File: config.mk
export PLATFORM = asap7
export DESIGN_NAME = byte_pack_arbiter
export DESIGN_NICKNAME = d
export VERILOG_FILES = /design/src/rtl/byte_pack_arbiter.sv
export SDC_FILE = /design/constraint.sdc
export NUM_CORES = 1
export LEC_CHECK = 0
export BUFFER_PORTS_ARGS = -buffer_cell BUFx2_ASAP7_75t_R
export CORE_MARGIN = 1.5
export CORE_UTILIZATION = 45
export CORNER = WC
export CTS_CLUSTER_SIZE = 16
export DETAILED_ROUTE_END_ITERATION = 7
export GPL_TIMING_DRIVEN = 0
export HOLD_SLACK_MARGIN = 8.0
export PLACE_DENSITY_LB_ADDON = 0.25
export SYNTH_ARGS = -nofsm -noshare
export SYNTH_HDL_FRONTEND = slang
export SYNTH_SLANG_ARGS = --single-unit
File: constraint.sdc
# times in ps, capacitances in fF
create_clock -name clk -period 390 [get_ports clk]
set_input_delay 39 -clock clk [delete_from_list [all_inputs] [get_ports clk]]
set_output_delay 39 -clock clk [all_outputs]
set_load 3 [all_outputs]
File: src/rtl/byte_pack_arbiter.sv
// Round-robin arbiter that packs two bytes from the granted requester into one
// ID-tagged 16-bit word. Define PACK_TIMEOUT_EN to abort partial words that stall in BYTE1.
module byte_pack_arbiter #(
  parameter int NREQ    = 4,
  parameter int IDW     = 2,
  parameter int TIMEOUT = 15
) (
  input  logic              clk,
  input  logic              reset,
  input  logic [NREQ-1:0]   req_valid,
  input  logic [8*NREQ-1:0] req_data,
  output logic [NREQ-1:0]   req_ready,
  output logic              out_valid,
  output logic [15:0]       out_data,
  output logic [IDW-1:0]    out_id,
  input  logic              out_ready,
  output logic              busy,
  output logic              err_timeout
);

  typedef enum logic [1:0] {ARB, BYTE0, BYTE1, OUT} state_t;

  state_t         state;
  state_t         state_next;
  logic [IDW-1:0] grant;
  logic [IDW-1:0] last_grant;
  logic [IDW-1:0] arb_pick;
  logic [IDW-1:0] cand;
  logic           any_valid;
  logic [15:0]    word;
  logic           grant_valid;
  logic [7:0]     grant_byte;
  logic           abort;

  assign grant_valid = req_valid[grant];
  assign grant_byte  = req_data[{grant, 3'b000} +: 8];

  // Search starts just after the last served requester so each one waits at most NREQ-1 words.
  always_comb begin
    arb_pick  = '0;
    any_valid = 1'b0;
    cand      = '0;
    for (int k = 1; k <= NREQ; k++) begin
      cand = IDW'((int'(last_grant) + k) % NREQ);
      if (!any_valid && req_valid[cand]) begin
        any_valid = 1'b1;
        arb_pick  = cand;
      end
    end
  end

`ifdef PACK_TIMEOUT_EN
  localparam int CW = $clog2(TIMEOUT + 2);

  logic [CW-1:0] tcount;
  logic          err_q;

  // A byte in the expiry cycle wins over the abort because grant_valid is checked first.
  assign abort       = (state == BYTE1) && !grant_valid && ((int'(tcount) + 1) >= TIMEOUT);
  assign err_timeout = err_q;

  always_ff @(posedge clk) begin
    if (reset) begin
      tcount <= '0;
      err_q  <= 1'b0;
    end else begin
      err_q <= abort;
      if (state != BYTE1)
        tcount <= '0;
      else if (!grant_valid)
        tcount <= tcount + 1'b1;
    end
  end
`else
  logic unused_timeout;

  assign unused_timeout = ^TIMEOUT;
  assign abort          = 1'b0;
  assign err_timeout    = 1'b0;
`endif

  always_ff @(posedge clk) begin
    if (reset) begin
      state      <= ARB;
      last_grant <= IDW'(NREQ - 1);
      grant      <= '0;
      word       <= '0;
    end else begin
      state <= state_next;
      if (state == ARB && any_valid)
        grant <= arb_pick;
      if (state == BYTE0 && grant_valid)
        word[15:8] <= grant_byte;
      if (state == BYTE1 && grant_valid)
        word[7:0] <= grant_byte;
      if ((state == OUT && out_ready) || abort)
        last_grant <= grant;
    end
  end

  always_comb begin
    state_next = state;
    case (state)
      ARB:     if (any_valid) state_next = BYTE0;
      BYTE0:   if (grant_valid) state_next = BYTE1;
      BYTE1:   if (grant_valid) state_next = OUT;
               else if (abort) state_next = ARB;
      OUT:     if (out_ready) state_next = ARB;
      default: state_next = ARB;
    endcase
  end

  // Ready is decoded from state and grant only, so it never depends on req_valid.
  always_comb begin
    req_ready = '0;
    out_valid = 1'b0;
    out_data  = '0;
    out_id    = '0;
    busy      = (state != ARB);
    case (state)
      BYTE0, BYTE1: req_ready[grant] = 1'b1;
      OUT: begin
        out_valid = 1'b1;
        out_data  = word;
        out_id    = grant;
      end
      default: ;
    endcase
  end

endmodule

==> results of run 1 <==
==> layout make-up <==
| class | count | area [µm²] | area share |
|---|---|---|---|
| multi-input cells | 142 | 14.2 | 0.436 |
| repair buffers | 87 | 6.93 | 0.213 |
| flip-flops and latches | 22 | 6.42 | 0.197 |
| plain buffers | 18 | 2.52 | 0.0775 |
| well taps | 54 | 1.57 | 0.0484 |
| inverters | 12 | 0.583 | 0.0179 |
| clock buffers | 3 | 0.219 | 0.00672 |
| clock inverters | 1 | 0.0729 | 0.00224 |
| tie cells | 1 | 0.0437 | 0.00134 |
==> layout by cell type (no fill, tap or decap) <==
cell type             Yosys  layout
OR3x1_ASAP7_75t_R         2       2
OA21x2_ASAP7_75t_R        9       9
BUFx3_ASAP7_75t_R         0       3
XNOR2x2_ASAP7_75t_R       1       1
OA211x2_ASAP7_75t_R      22      22
XOR2x2_ASAP7_75t_R        1       1
OR4x1_ASAP7_75t_R         3       3
AOI21x1_ASAP7_75t_R       1       1
INVx3_ASAP7_75t_R         0       1
DFFHQNx1_ASAP7_75t_R     22      22
NAND3x1_ASAP7_75t_R       1       1
AND3x1_ASAP7_75t_R        6       6
AO21x1_ASAP7_75t_R       20      20
NAND2x2_ASAP7_75t_R       0       5
AOI221x1_ASAP7_75t_R      1       1
AND2x2_ASAP7_75t_R       19      19
OAI21x1_ASAP7_75t_R       1       1
AO221x1_ASAP7_75t_R       3       3
INVx2_ASAP7_75t_R         1       1
OR2x2_ASAP7_75t_R         9       8
NOR2x1_ASAP7_75t_R       18      18
BUFx6f_ASAP7_75t_R       19      15
INVx4_ASAP7_75t_R         0       1
BUFx2_ASAP7_75t_R        13      85
NAND2x1_ASAP7_75t_R      25      20
BUFx4f_ASAP7_75t_R        0       2
INVx1_ASAP7_75t_R        11      10
TIELOx1_ASAP7_75t_R       1       1
OR2x6_ASAP7_75t_R         0       1
BUFx12f_ASAP7_75t_R       2       3
==> timing repair <==
action,in CTS,in global routing
gates cloned,1,0
endpoints found under the hold margin,2,0
setup buffers,15,6
hold buffers,3,0
pin swaps,17,8
setup endpoints to repair,39,28
gates resized for setup,31,5
==> cells by family (layout without fill, tap and decap cells) <==
group                  count (synthesis)  after routing
flip-flops                            22             22
AO/OA/AOI/OAI                         57             57
AND/OR/NAND/NOR                       83             83
other                                  1              1
XOR/XNOR                               2              2
buffers and inverters                 46            121
==> worst max-delay path by stage <==
stage	to	depth (start not counted)
2_1_floorplan	word[6]$_SDFFE_PP0P_	9
3_3_place_gp	word[6]$_SDFFE_PP0P_	8
3_5_place_dp	word[6]$_SDFFE_PP0P_	8
4_1_cts	state[0]$_SDFFE_PP0P_	9
5_1_grt	state[0]$_SDFFE_PP0P_	9
6_report	state[0]$_SDFFE_PP0P_	9
==> worst reg2reg max path, delay by kind of cell, from the launching register on <==
| family | cells | stage delay, ps |
|---|---|---|
| buffers and inverters | 4 | 122 |
| DFF | 1 | 92 |
| and+or+nand+nor | 3 | 90 |
| AOI/OAI and AO/OA | 2 | 91 |
==> power groups by stage <==
stage / logic (mW) / registers [mW] / clock network, mW
floorplan: 0.214 / 0.102 / 0
detailed placement: 0.246 / 0.104 / 0
CTS: 0.255 / 0.101 / 0.0243
global route: 0.277 / 0.103 / 0.0260
finish: 0.264 / 0.101 / 0.0239
global placement: 0.245 / 0.104 / 0
==> metrics by stage <==
step           cell area, µm²  hold slack (ps)  total power, mW   util
3_3_place_gp             31.3             62.4            0.349  0.580
5_1_grt                  32.5             20.1            0.406  0.603
3_5_place_dp             31.3             63.9            0.349  0.580
2_1_floorplan            25.2             30.3            0.316      -
6_report                 32.5             22.5            0.389  0.603
4_1_cts                  31.8             21.3            0.380  0.590
==> flip-flops by register name (all words and copies together) (netlist names) <==
| register | cells |
|---|---|
| grant | 2 |
| last_grant | 2 |
| state | 2 |
| word | 16 |
==> layer usage <==
metal	up-vias	part of all wire	track usage	routed length, µm
M1	836	-	-	-
M2	929	0.43	0.135	227
M3	104	0.42	0.107	224
M4	25	0.12	0.0350	63
M5	0	0.030	0.0155	16
M6	0	0	0	0
M7	-	0	0	0
==> results.txt, run 1 <==
The cell area that synthesis handed to floorplanning was 25.0 µm². The path with the worst hold slack has its endpoint at grant[0]$_SDFFE_PP0P_. The beginning of the worst hold path is req_valid[0].

The number of clock buffers added by TritonCTS is 3. Routability-driven placement finished with a final weighted congestion of 0.520. Walking the worst path, the cells encountered are BUFx6f -> NAND2x1 -> OA211x2 -> OR4x1 -> BUFx6f -> BUFx12f -> BUFx6f -> NAND2x2 -> OA21x2. The endpoint identified for the worst register-to-register timing path is state[0]$_SDFFE_PP0P_. The post-layout worst setup margin was -17.6 ps; the required time at the endpoint of the critical path was 450 ps. VDD sags by at most 2.98 mV.

Together, buffers and inverters on the worst path number 4. The largest buffer count on any clock path was 2; the number of warning messages in the yosys log was 1. The proportion of register bits with asynchronous set or reset after synthesis was 0; the number of design rule violations left after detail routing was 0. At the pin with the least slew margin, the transition time is 82.0 ps. By area the synthesized netlist is led by DFFHQNx1_ASAP7_75t_R (26%), BUFx6f_ASAP7_75t_R (11%), OA211x2_ASAP7_75t_R (10%), NAND2x1_ASAP7_75t_R (8.7%), AO21x1_ASAP7_75t_R (7.0%). The first detailed-routing pass took 3 iterations. CTS placed an instance of BUFx2_ASAP7_75t_R at the clock tree root. The largest delay contributor family on the critical path is buffers and inverters. The logs give 1,836 for the via count of the first global-routing pass and 424 µm for the post-DP HPWL. The logs give 247 µW for the design internal power and 72 ps for the clock latency reported for the late side of the worst-skew pair. In this design, the critical path's most frequently occurring cell is BUFx6f_ASAP7_75t_R. Including well taps, the total number of placed cells is 327. The clock edge transition at the registers on the reported setup and hold paths is 61 ps, and the compound-cell area share of the yosys netlist is 0.244. Counting instances in the post-synthesis netlist gives the leading cell types as NAND2x1_ASAP7_75t_R (25), DFFHQNx1_ASAP7_75t_R (22), OA211x2_ASAP7_75t_R (22).

The checks that failed: negative setup slack. The source of the worst register-to-register timing path is grant[0]$_SDFFE_PP0P_. Wire length of the first global-routing pass: 865 µm.

The logs give 0 for the final antenna-violating net count and 0.260 for the sequential fraction of design power. Setup repair after global routing could not meet its margin everywhere. Fill cells in the final layout number 328. The tools report the overall overflow remaining after global route as 0.

The critical-path maximum fanout works out to 6. Setup violations remaining at the end of the flow were counted as 15. The run gives 0.0599 as the combined global-route utilization of all metal layers. TritonCTS built the clock tree.

The shortest clock period the worst path allows after layout was 408 ps. In the synthesized netlist the dominant register cell turns out to be DFFHQNx1_ASAP7_75t_R. The number of endpoints with negative hold slack in the final report is 0.

After the first detailed-routing iteration, the DRC count stood at 54. The sequential fraction of the synthesis area came out at 0.256. Clock skew on the completed layout was measured at 5.99 ps.

The cell count of the worst hold path came out at 3. The flow ran to the end, but the final reports show violations. The worst setup path is captured at a register. Excluding fillers, the count of instances in the completed layout stands at 340. The fraction of layout instances using a drive strength above 1 came out at 0.619. Overall die height: 10.5 µm. The post-synth net total was 250; the number of vias in the routed layout was 1,894.

For the starting density of the core, the log shows 0.464. The share of the cycle needed by the critical path after routing was 1.05; the wire length reported by the detailed router was 531 µm. Number of I/O port buffers: 62. A synthesized cell averages 0.119 µm². The number of nets at the end of the flow came out at 326.

The logs give 64 for the number of placed I/O pins and 2450 MHz for the achievable clock frequency. The sort of element at the start of the critical path was a register. At the placement stage, the worst setup path has a slack of -41.2 ps. The analysis attributes to net switching a power of 142 µW.

The floorplan step defined a die boundary enclosing 109 µm². For the final routed database, the setup TNS stands at -174 ps. For the headroom to the max-slew limit, the log shows 0.744.

The origin of the worst setup path is grant[0]$_SDFFE_PP0P_. Library cell with the highest instance count after synthesis: NAND2x1_ASAP7_75t_R. STA puts the critical path data arrival time at 467 ps.

The horizontal die dimension works out to 10.5 µm. The wire length per cell after detailed routing is 1.56 µm, and the total leakage power is 460 nW. For the number of antenna repair diodes, the log shows 0. The tools report the H-tree level count as 1. The area share of the largest cell type after synthesis was 0.256; the final-report max-slew violation count was 0. Max-cap violations in this run came to 0. The number of storage elements in the synthesis netlist works out to 22. The number of distinct library cell variants in the gate-level netlist after synthesis is 24.

The library cell with the largest summed area after synthesis is DFFHQNx1_ASAP7_75t_R. The combinational family with the most area after synthesis is simple AND/OR/NAND/NOR gates. The number of cell instances on the worst register-to-register path is 9. The switching share of power is 0.365.

The fraction of the mapped netlist area in adder cells works out to 0. The slowest stage of the critical path is the DFFHQNx1_ASAP7_75t_R cell. The cell count after synthesis came out at 211. In this design, the stage delay of the slowest critical-path cell is 92 ps. Entering global routing, the biggest net connects 14 pins. The reg-to-reg setup timing slack is -18 ps. The fraction of the mapped netlist area in simple logic gates works out to 0.295.

The area growth from synthesis to layout was 29.9%. Critical path start-end classification: register to register. Fraction of synthesized cell area in xor and xnor cells: 0.0128. The floorplan has 27 rows.

The count of clock tree sinks was 22. The average via count per standard cell came out at 5.57. Relative contribution of combinational cells to total power: 0.679. The worst min-delay path class is primary input to register. The power per standard cell area is 12,000 nW/µm².

The logs give 53.9 µm² for the area of the core region and 0.061 for the clock network fraction of total power.
Power figures use the tool's default switching activity.
==> inputs of run 2 (changes only) <==
clock period = 480 ps   (was 390 ps; I/O delays follow)
==> run 2 against run 1 <==
Effect of this change:
- the flow now finishes without violations
- setup slack better by 42 ps
- register-to-register slack better by 62 ps
- count of clock-buffer cells in the layout is 1 higher
- flip-flop and latch count stayed put
- via count is 0.79% higher
- clock power is 14% lower
- wire length is 4.5% lower
- die area stayed put
- sequential share of layout area is 0.53 points higher
- non-clock buffer count is 7 lower
- combinational power is 25% lower
- sequential power is 19% lower
- critical endpoint is now out_data[1]
- highest routed layer unchanged
==> results.txt, run 2 (synthesis results as in run 1) <==
The run finished with clean final reports. The run gives 0.660 as the relative contribution of combinational cells to total power. The run gives 0.739 as the headroom to the max-slew limit. The tools report the data arrival time of the worst path as 408 ps. The path class of the tightest hold or removal check is primary input to register. The worst register-to-register path has a depth of 8. Timing would allow up to 2190 MHz. Summed over all cells, the static leakage comes to 472 nW. The number of clock buffers added by TritonCTS is 3.

The flip-flop count of the largest register after layout is 16. In this run the horizontal extent of the chip is 10.5 µm. The final-report max-slew violation count is 0, and the number of antenna repair diodes is 0.

Once detail routing completed, the nets flagged for antenna violations numbered 0. The tools report the overall power consumption as 300 µW. The number of buffer and inverter stages on the critical path is 4. Row generation in the floorplan step produced 27 rows. The capture point of the critical path is out_data[1]. The run gives 2.15 mV as the peak ir drop on the vdd network.

Walking the worst path, the cells encountered are BUFx2 -> OR2x2 -> BUFx2 -> BUFx6f -> NOR2x1 -> BUFx2. Across all layers, the routed design uses 1,909 vias. Summing all flip-flop and latch instances after layout gives 6.42 µm². More flip-flops sit in one register than any other, and that register is word. The share of the cycle needed by the critical path after routing is 0.950. The logs give 1 for the H-tree level count and 0 for the count of final setup violators. For this design, the slowest cell found on the critical path is DFFHQNx1_ASAP7_75t_R. The logs give 31.1 µm² for the total cell area at the placement stage and 0 for the count of buffers added by post-CTS timing repair for setup. The worst setup path is of the register to output pin kind. The number of placed I/O pins is 64. Broken down by cell family, the worst path's largest delay share belongs to buffers and inverters. In this run the critical register-to-register path is launched from grant[1]$_SDFFE_PP0P_.

The clock net in this run drives a total of 22 sinks. The run gives 34 as the number of violations reported at the end of detailed-routing iteration 0. The library cell used most frequently in the layout, excluding fill and tap cells, is BUFx2_ASAP7_75t_R. By instance count, the cell type seen most on the critical path is BUFx2_ASAP7_75t_R.

TritonCTS built the clock tree. The die is 10.5 µm tall. The shortest clock period the worst path allows after layout works out to 456 ps. The first detailed-routing pass ran for 3 iterations. The fraction of layout instances using a drive strength above 1 was 0.588; the average via count per standard cell was 5.73.

The final worst clock skew was 5.12 ps. Number of design rule violations left after detail routing: 0. The post-DP HPWL was 429 µm; the reg-to-reg setup timing slack was 44 ps.

At the end of the flow, the number of nets in the layout was 319. The most critical setup path has its startpoint at state[0]$_SDFFE_PP0P_. The count of buffers added on input and output ports is 62.

The number of fill cells came out at 334. The tools report the required time at the endpoint of the critical path as 432 ps. Across all setup checks in the final design, the least slack found is 24.1 ps. Minimum setup slack after placement: 51.0 ps.

The path length in cells of the critical path came out at 6. The wire length reported by the detailed router was 507 µm; the delay of the slowest critical-path stage was 84 ps. In this run the worst path has a maximum fanout of 10. Cell count of the worst hold path: 3.

The top cell types in the final layout, fill and taps aside, are BUFx2_ASAP7_75t_R (79), NAND2x1_ASAP7_75t_R (25), OA211x2_ASAP7_75t_R (22), DFFHQNx1_ASAP7_75t_R (22). The floorplan step defined a die boundary enclosing 109 µm². Maximum number of pins on one net before global-route repair: 13. The run gives 1,764 as the via count of the first global-routing pass. The starting density of the core was 0.464. For the multi-input gate area in the final layout, the log shows 13.8 µm². For this run the aggregate overflow at the end of global routing stands at 0. The total negative setup slack is 0 ps. STA classifies the critical path startpoint as a register.

At the pin with the least slew margin, the transition time is 83.4 ps. The worst register-to-register path ends at word[6]$_SDFFE_PP0P_. The combined global-route utilization of all metal layers is 0.0559, and the area growth from synthesis to layout is 26.5%. The tools report the sort of element at the end of the critical path as an output pin. The clock network fraction of total power was 0.068; the clock edge transition at the registers on the reported setup and hold paths was 56 ps. Setup repair after global routing left no endpoint under its margin.

The run gives 0.509 as the routability congestion estimate. The clock tree root buffer cell was BUFx2_ASAP7_75t_R. The tools report the area of the core region as 53.9 µm². Cell internal power was estimated by the tool at 192 µW. The run gives 0.272 as the sequential fraction of design power. The wire length per cell after detailed routing is 1.52 µm. The tool flagged a number of max-cap violations equal to 0. The power per standard cell area works out to 9460 nW/µm². The largest buffer count on any clock path was 2; the net switching power was 108 µW.

The run gives 804 µm as the wire length of the first global-routing pass. The final design area excluding fillers is 31.7 µm², and the switching share of power is 0.359. The later pin in the worst-skew pair is clocked with a latency of 69 ps. Number of endpoints with negative hold slack in the final report: 0.
run 2: stage by stage:
stage | hold slack [ps] | instances | utilization
CTS | 9.95 | 332 | 0.585
finish | 16.7 | 333 | 0.588
global placement | 71.4 | 327 | 0.577
floorplan | 39.3 | 211 | -
global route | 14.7 | 333 | 0.588
detailed placement | 71.9 | 327 | 0.577
run 2: cell type report:
cell class              count  share of cell area
multi-input cells         142               0.436
flip-flops and latches     22               0.202
tie cells                   1             0.00138
well taps                  54              0.0497
repair buffers             64               0.147
plain buffers              34               0.136
inverters                  12              0.0170
clock buffers               4              0.0106
run 2: worst min-delay path, stage by stage:
cell	delay, ps
BUFx2_ASAP7_75t_R	24
AO21x1_ASAP7_75t_R	30
AOI21x1_ASAP7_75t_R	13
run 2: repair_timing:
action | CTS | global route
gates resized for setup | 1 | 2
setup endpoints to repair | 10 | 10
endpoints found under the hold margin | 2 | 1
hold buffers | 1 | 1
run 2: worst min path at each step:
stage	end	slack, ps	start
after floorplan	state[1]$_SDFFE_PP0P_	39	reset
after global placement	state[1]$_SDFFE_PP0P_	71	reset
after detailed placement	state[1]$_SDFFE_PP0P_	72	reset
after CTS	state[1]$_SDFFE_PP0P_	10	reset
after global routing	state[1]$_SDFFE_PP0P_	15	out_ready
final	state[1]$_SDFFE_PP0P_	17	out_ready
run 2: power by group through the flow:
stage                     Combinational, mW  Sequential [mW]  Clock (mW)
final                                 0.198           0.0814      0.0205
after global placement                0.197           0.0837           0
after floorplan                       0.172           0.0822           0
after global routing                  0.207           0.0825      0.0217
after CTS                             0.199           0.0816      0.0207
after detailed placement              0.198           0.0836           0
run 2: per-layer routing:
layer | track usage | wire length [µm] | part of all wire | vias to the layer above
M5 | 0.0170 | 18 | 0.036 | 0
M2 | 0.129 | 220 | 0.43 | 956
M4 | 0.0343 | 65 | 0.13 | 26
M7 | 0 | 0 | 0 | -
M3 | 0.0942 | 203 | 0.40 | 105
M6 | 0 | 0 | 0 | 0
M1 | - | - | - | 822
==> inputs of run 3 (changes only) <==
ABC_AREA = 1   (was unset)
==> run 3 against run 2 <==
Effect of this change:
- worst hold slack got worse by 2.7 ps
- register-to-register slack improved by 9 ps
- first-iteration DRC count fell by 24%
- clock power down 5%
- highest routed layer unchanged
- flip-flop and latch count is the same
- clock skew up 3.4 ps
- setup slack better by 2.6 ps
- sequential share of layout area up 0.67 points
- sequential power shrank 4.9%
- die area shrank 2.7%
- utilization up 1.2 points
- power fell by 20%
==> results.txt, run 3 <==
The via count of the first global-routing pass was 1,858. The logs give 24.1 µm² for the combined area of all synthesized cells and 0 for the final antenna-violating net count. The total leakage power was 402 nW. STA classifies the critical path endpoint as an output pin. At the worst endpoint, the arrival time is 405 ps.

After detailed routing, the total wire length is 510 µm. The number of antenna repair diodes is 0, and the number of warning messages in the yosys log is 1. Setup repair after global routing left no endpoint under its margin. Clock-pin slew was measured on the worst setup and hold paths at 59 ps.

Leaving out fill and tap cells, the most frequent cell in the layout is BUFx2_ASAP7_75t_R. TritonCTS built the clock tree. The logs give 0 for the number of maximum-capacitance constraint violations and 0 for the number of design rule violations left after detail routing. Number of endpoints with negative hold slack in the final report: 0. The first routing iteration left 26 violations.

The number of I/O port buffers is 62, and the number of instances in the synthesized netlist is 201. The longest clock path from root to sink contains 2 buffers. OpenSTA, run right after detailed placement, puts the worst setup slack at 55.6 ps. The clock network fraction of total power was 0.081. STA classifies the critical path startpoint as a register. The required time at the endpoint of the critical path is 432 ps, and the switching share of power is 0.426. The run gives 1 as the H-tree level count. The final design area excluding fillers is 30.7 µm². In the synthesized netlist the dominant register cell turns out to be DFFHQNx1_ASAP7_75t_R. At the end of routability-driven placement, the weighted congestion stood at 0.497.

The fraction of layout instances using a drive strength above 1 was 0.463; the overall die height was 10.3 µm. The tools report the wire length of the first global-routing pass as 825 µm. Register with the highest flop count: word. Total negative setup slack: 0 ps. Along the worst path, the maximum fanout reaches 10. For the peak ir drop on the vdd network, the log shows 1.66 mV. The proportion of register bits with asynchronous set or reset after synthesis is 0.

The combined global-route utilization of all metal layers is 0.0587, and the average cell area after synthesis is 0.120 µm². The flow ran to the end, and the final reports show no timing, DRC or antenna violations. The area growth from synthesis to layout came out at 27.3%.

The run gives 102 µW as the net switching power. The commonest cells after synthesis are NOR2x1_ASAP7_75t_R (32), AOI21x1_ASAP7_75t_R (23), DFFHQNx1_ASAP7_75t_R (22). Synthesis produced a netlist with a net count of 240.

The top cell types in the final layout, fill and taps aside, are BUFx2_ASAP7_75t_R (69), NOR2x1_ASAP7_75t_R (32), AOI21x1_ASAP7_75t_R (23). The area share of the largest cell type after synthesis is 0.266. In this run, CTS created clock tree buffers numbering 3.

The tools report the sequential fraction of the synthesis area as 0.266. The cell sitting at the root of the clock tree is a BUFx2_ASAP7_75t_R. The maximum number of pins on one net before global-route repair came out at 14. The headroom to the max-slew limit is 0.663, and the total iterations of the first detailed-routing run is 2. The sequential fraction of design power is 0.322, and the flip-flop count of the largest register after layout is 16.

The logs give 440 µm for the post-DP HPWL and 138 µW for the design internal power. In this run the standard cell core region covers 51.2 µm². At the pin with the least slew margin, the transition time is 108 ps. The starting density of the core is 0.471. Ranked by total cell area, the synthesized netlist is headed by DFFHQNx1_ASAP7_75t_R (27%), NOR2x1_ASAP7_75t_R (12%), AOI21x1_ASAP7_75t_R (11%), OA21x2_ASAP7_75t_R (6.8%), AND2x2_ASAP7_75t_R (6.5%). Setup violations remaining at the end of the flow were counted as 0.

Using the TritonRoute via totals, the vias-per-cell ratio works out to 5.86. Final-report max-slew violation count: 0. Critical path start-end classification: register to output pin. The relative contribution of combinational cells to total power is 0.598, and the shortest clock period the worst path allows after layout is 453 ps. The clock latency reported for the late side of the worst-skew pair is 73 ps.

The number of placed I/O pins is 64, and the hold slack is 14.0 ps. The net count of the finished layout is 310. The number of vias in the routed layout is 1,887. Library cell with the largest summed area after synthesis: DFFHQNx1_ASAP7_75t_R.

The share of the cycle needed by the critical path after routing is 0.944, and the count of clock tree sinks is 22. The horizontal die dimension is 10.3 µm. Clock skew on the completed layout was measured at 8.50 ps. The power per standard cell area was 7840 nW/µm²; the overall overflow remaining after global route was 0. After synthesis, the netlist uses 24 different library cells. The floorplan has 26 rows.

The die covers 106 µm². Total cell area at the placement stage: 30.1 µm². Library cell with the highest instance count after synthesis: NOR2x1_ASAP7_75t_R.

The worst min-delay path class is primary input to register. In the post-route analysis, the smallest setup slack over all paths is 26.7 ps. For this run, the top clock speed supported by timing is 2210 MHz. The number of storage elements in the synthesis netlist was 22; the wire length per cell after detailed routing was 1.58 µm.
## run 3: final cells by class
class                           count  area (µm²)
Tie cell                            1      0.0437
Tap cell                           52        1.52
Clock inverter                      1      0.0729
Inverter                           13       0.642
Fill cell                         310        20.5
Buffer                             10        1.37
Timing Repair Buffer               65        4.75
Sequential cell                    22        6.42
Clock buffer                        3       0.219
Multi-Input combinational cell    155        15.6
## run 3: final timing paths
check	start	endpoint	slack (ps)	depth (start not counted)
max	state[1]$_SDFFE_PP0P_	out_data[6]	27	5
min	reset	state[0]$_SDFFE_PP0P_	14	4
max reg2reg	grant[0]$_SDFFE_PP0P_	word[5]$_SDFFE_PP0P_	53	8
min reg2reg	word[13]$_SDFFE_PP0P_	word[13]$_SDFFE_PP0P_	102	2
## run 3: timing repair
action                     4_1_cts  5_1_grt
setup buffers                    0        2
pin swaps                        0        0
hold endpoints to repair         2        0
setup endpoints to repair       10       10
hold buffers                     1        0
gates resized for setup          1        0
## run 3: logic make-up (layout without fill, tap and decap cells)
| kind of cell | count (synthesis) | after routing | share of synthesized area |
|---|---|---|---|
| AOI/OAI and AO/OA | 76 | 76 | 0.347 |
| xor gates and xnor gates | 1 | 1 | 0.00665 |
| buffers and inverters | 23 | 92 | 0.0829 |
| DFF | 22 | 22 | 0.266 |
| other | 1 | 1 | 0.00181 |
| and+or+nand+nor | 78 | 78 | 0.296 |
## run 3: routing by layer
layer | vias up | wire length, µm | global-route usage
M5 | 0 | 42 | 0.0335
M4 | 41 | 50 | 0.0305
M7 | - | 0 | 0
M3 | 88 | 225 | 0.106
M2 | 950 | 192 | 0.119
M6 | 0 | 0 | 0
M1 | 808 | - | -
## run 3: through the flow
| stage | power, mW | utilization | cells |
|---|---|---|---|
| floorplan | 0.198 | - | 201 |
| global placement | 0.221 | 0.589 | 315 |
| detailed placement | 0.222 | 0.589 | 315 |
| CTS | 0.240 | 0.596 | 320 |
| global route | 0.251 | 0.599 | 322 |
| finish | 0.240 | 0.599 | 322 |
## run 3: power by group through the flow
stage / Combinational, mW / Sequential (mW) / Clock (mW)
2_1_floorplan: 0.119 / 0.0794 / 0
3_3_place_gp: 0.141 / 0.0806 / 0
3_5_place_dp: 0.141 / 0.0807 / 0
4_1_cts: 0.142 / 0.0785 / 0.0195
5_1_grt: 0.151 / 0.0782 / 0.0210
6_report: 0.144 / 0.0774 / 0.0194
## run 3: critical path, cell delays in order, from the launching register on
cell	delay (ps)
DFFHQNx1_ASAP7_75t_R	113
NOR2x1_ASAP7_75t_R	51
INVx2_ASAP7_75t_R	45
BUFx3_ASAP7_75t_R	59
NOR2x1_ASAP7_75t_R	23
BUFx2_ASAP7_75t_R	39
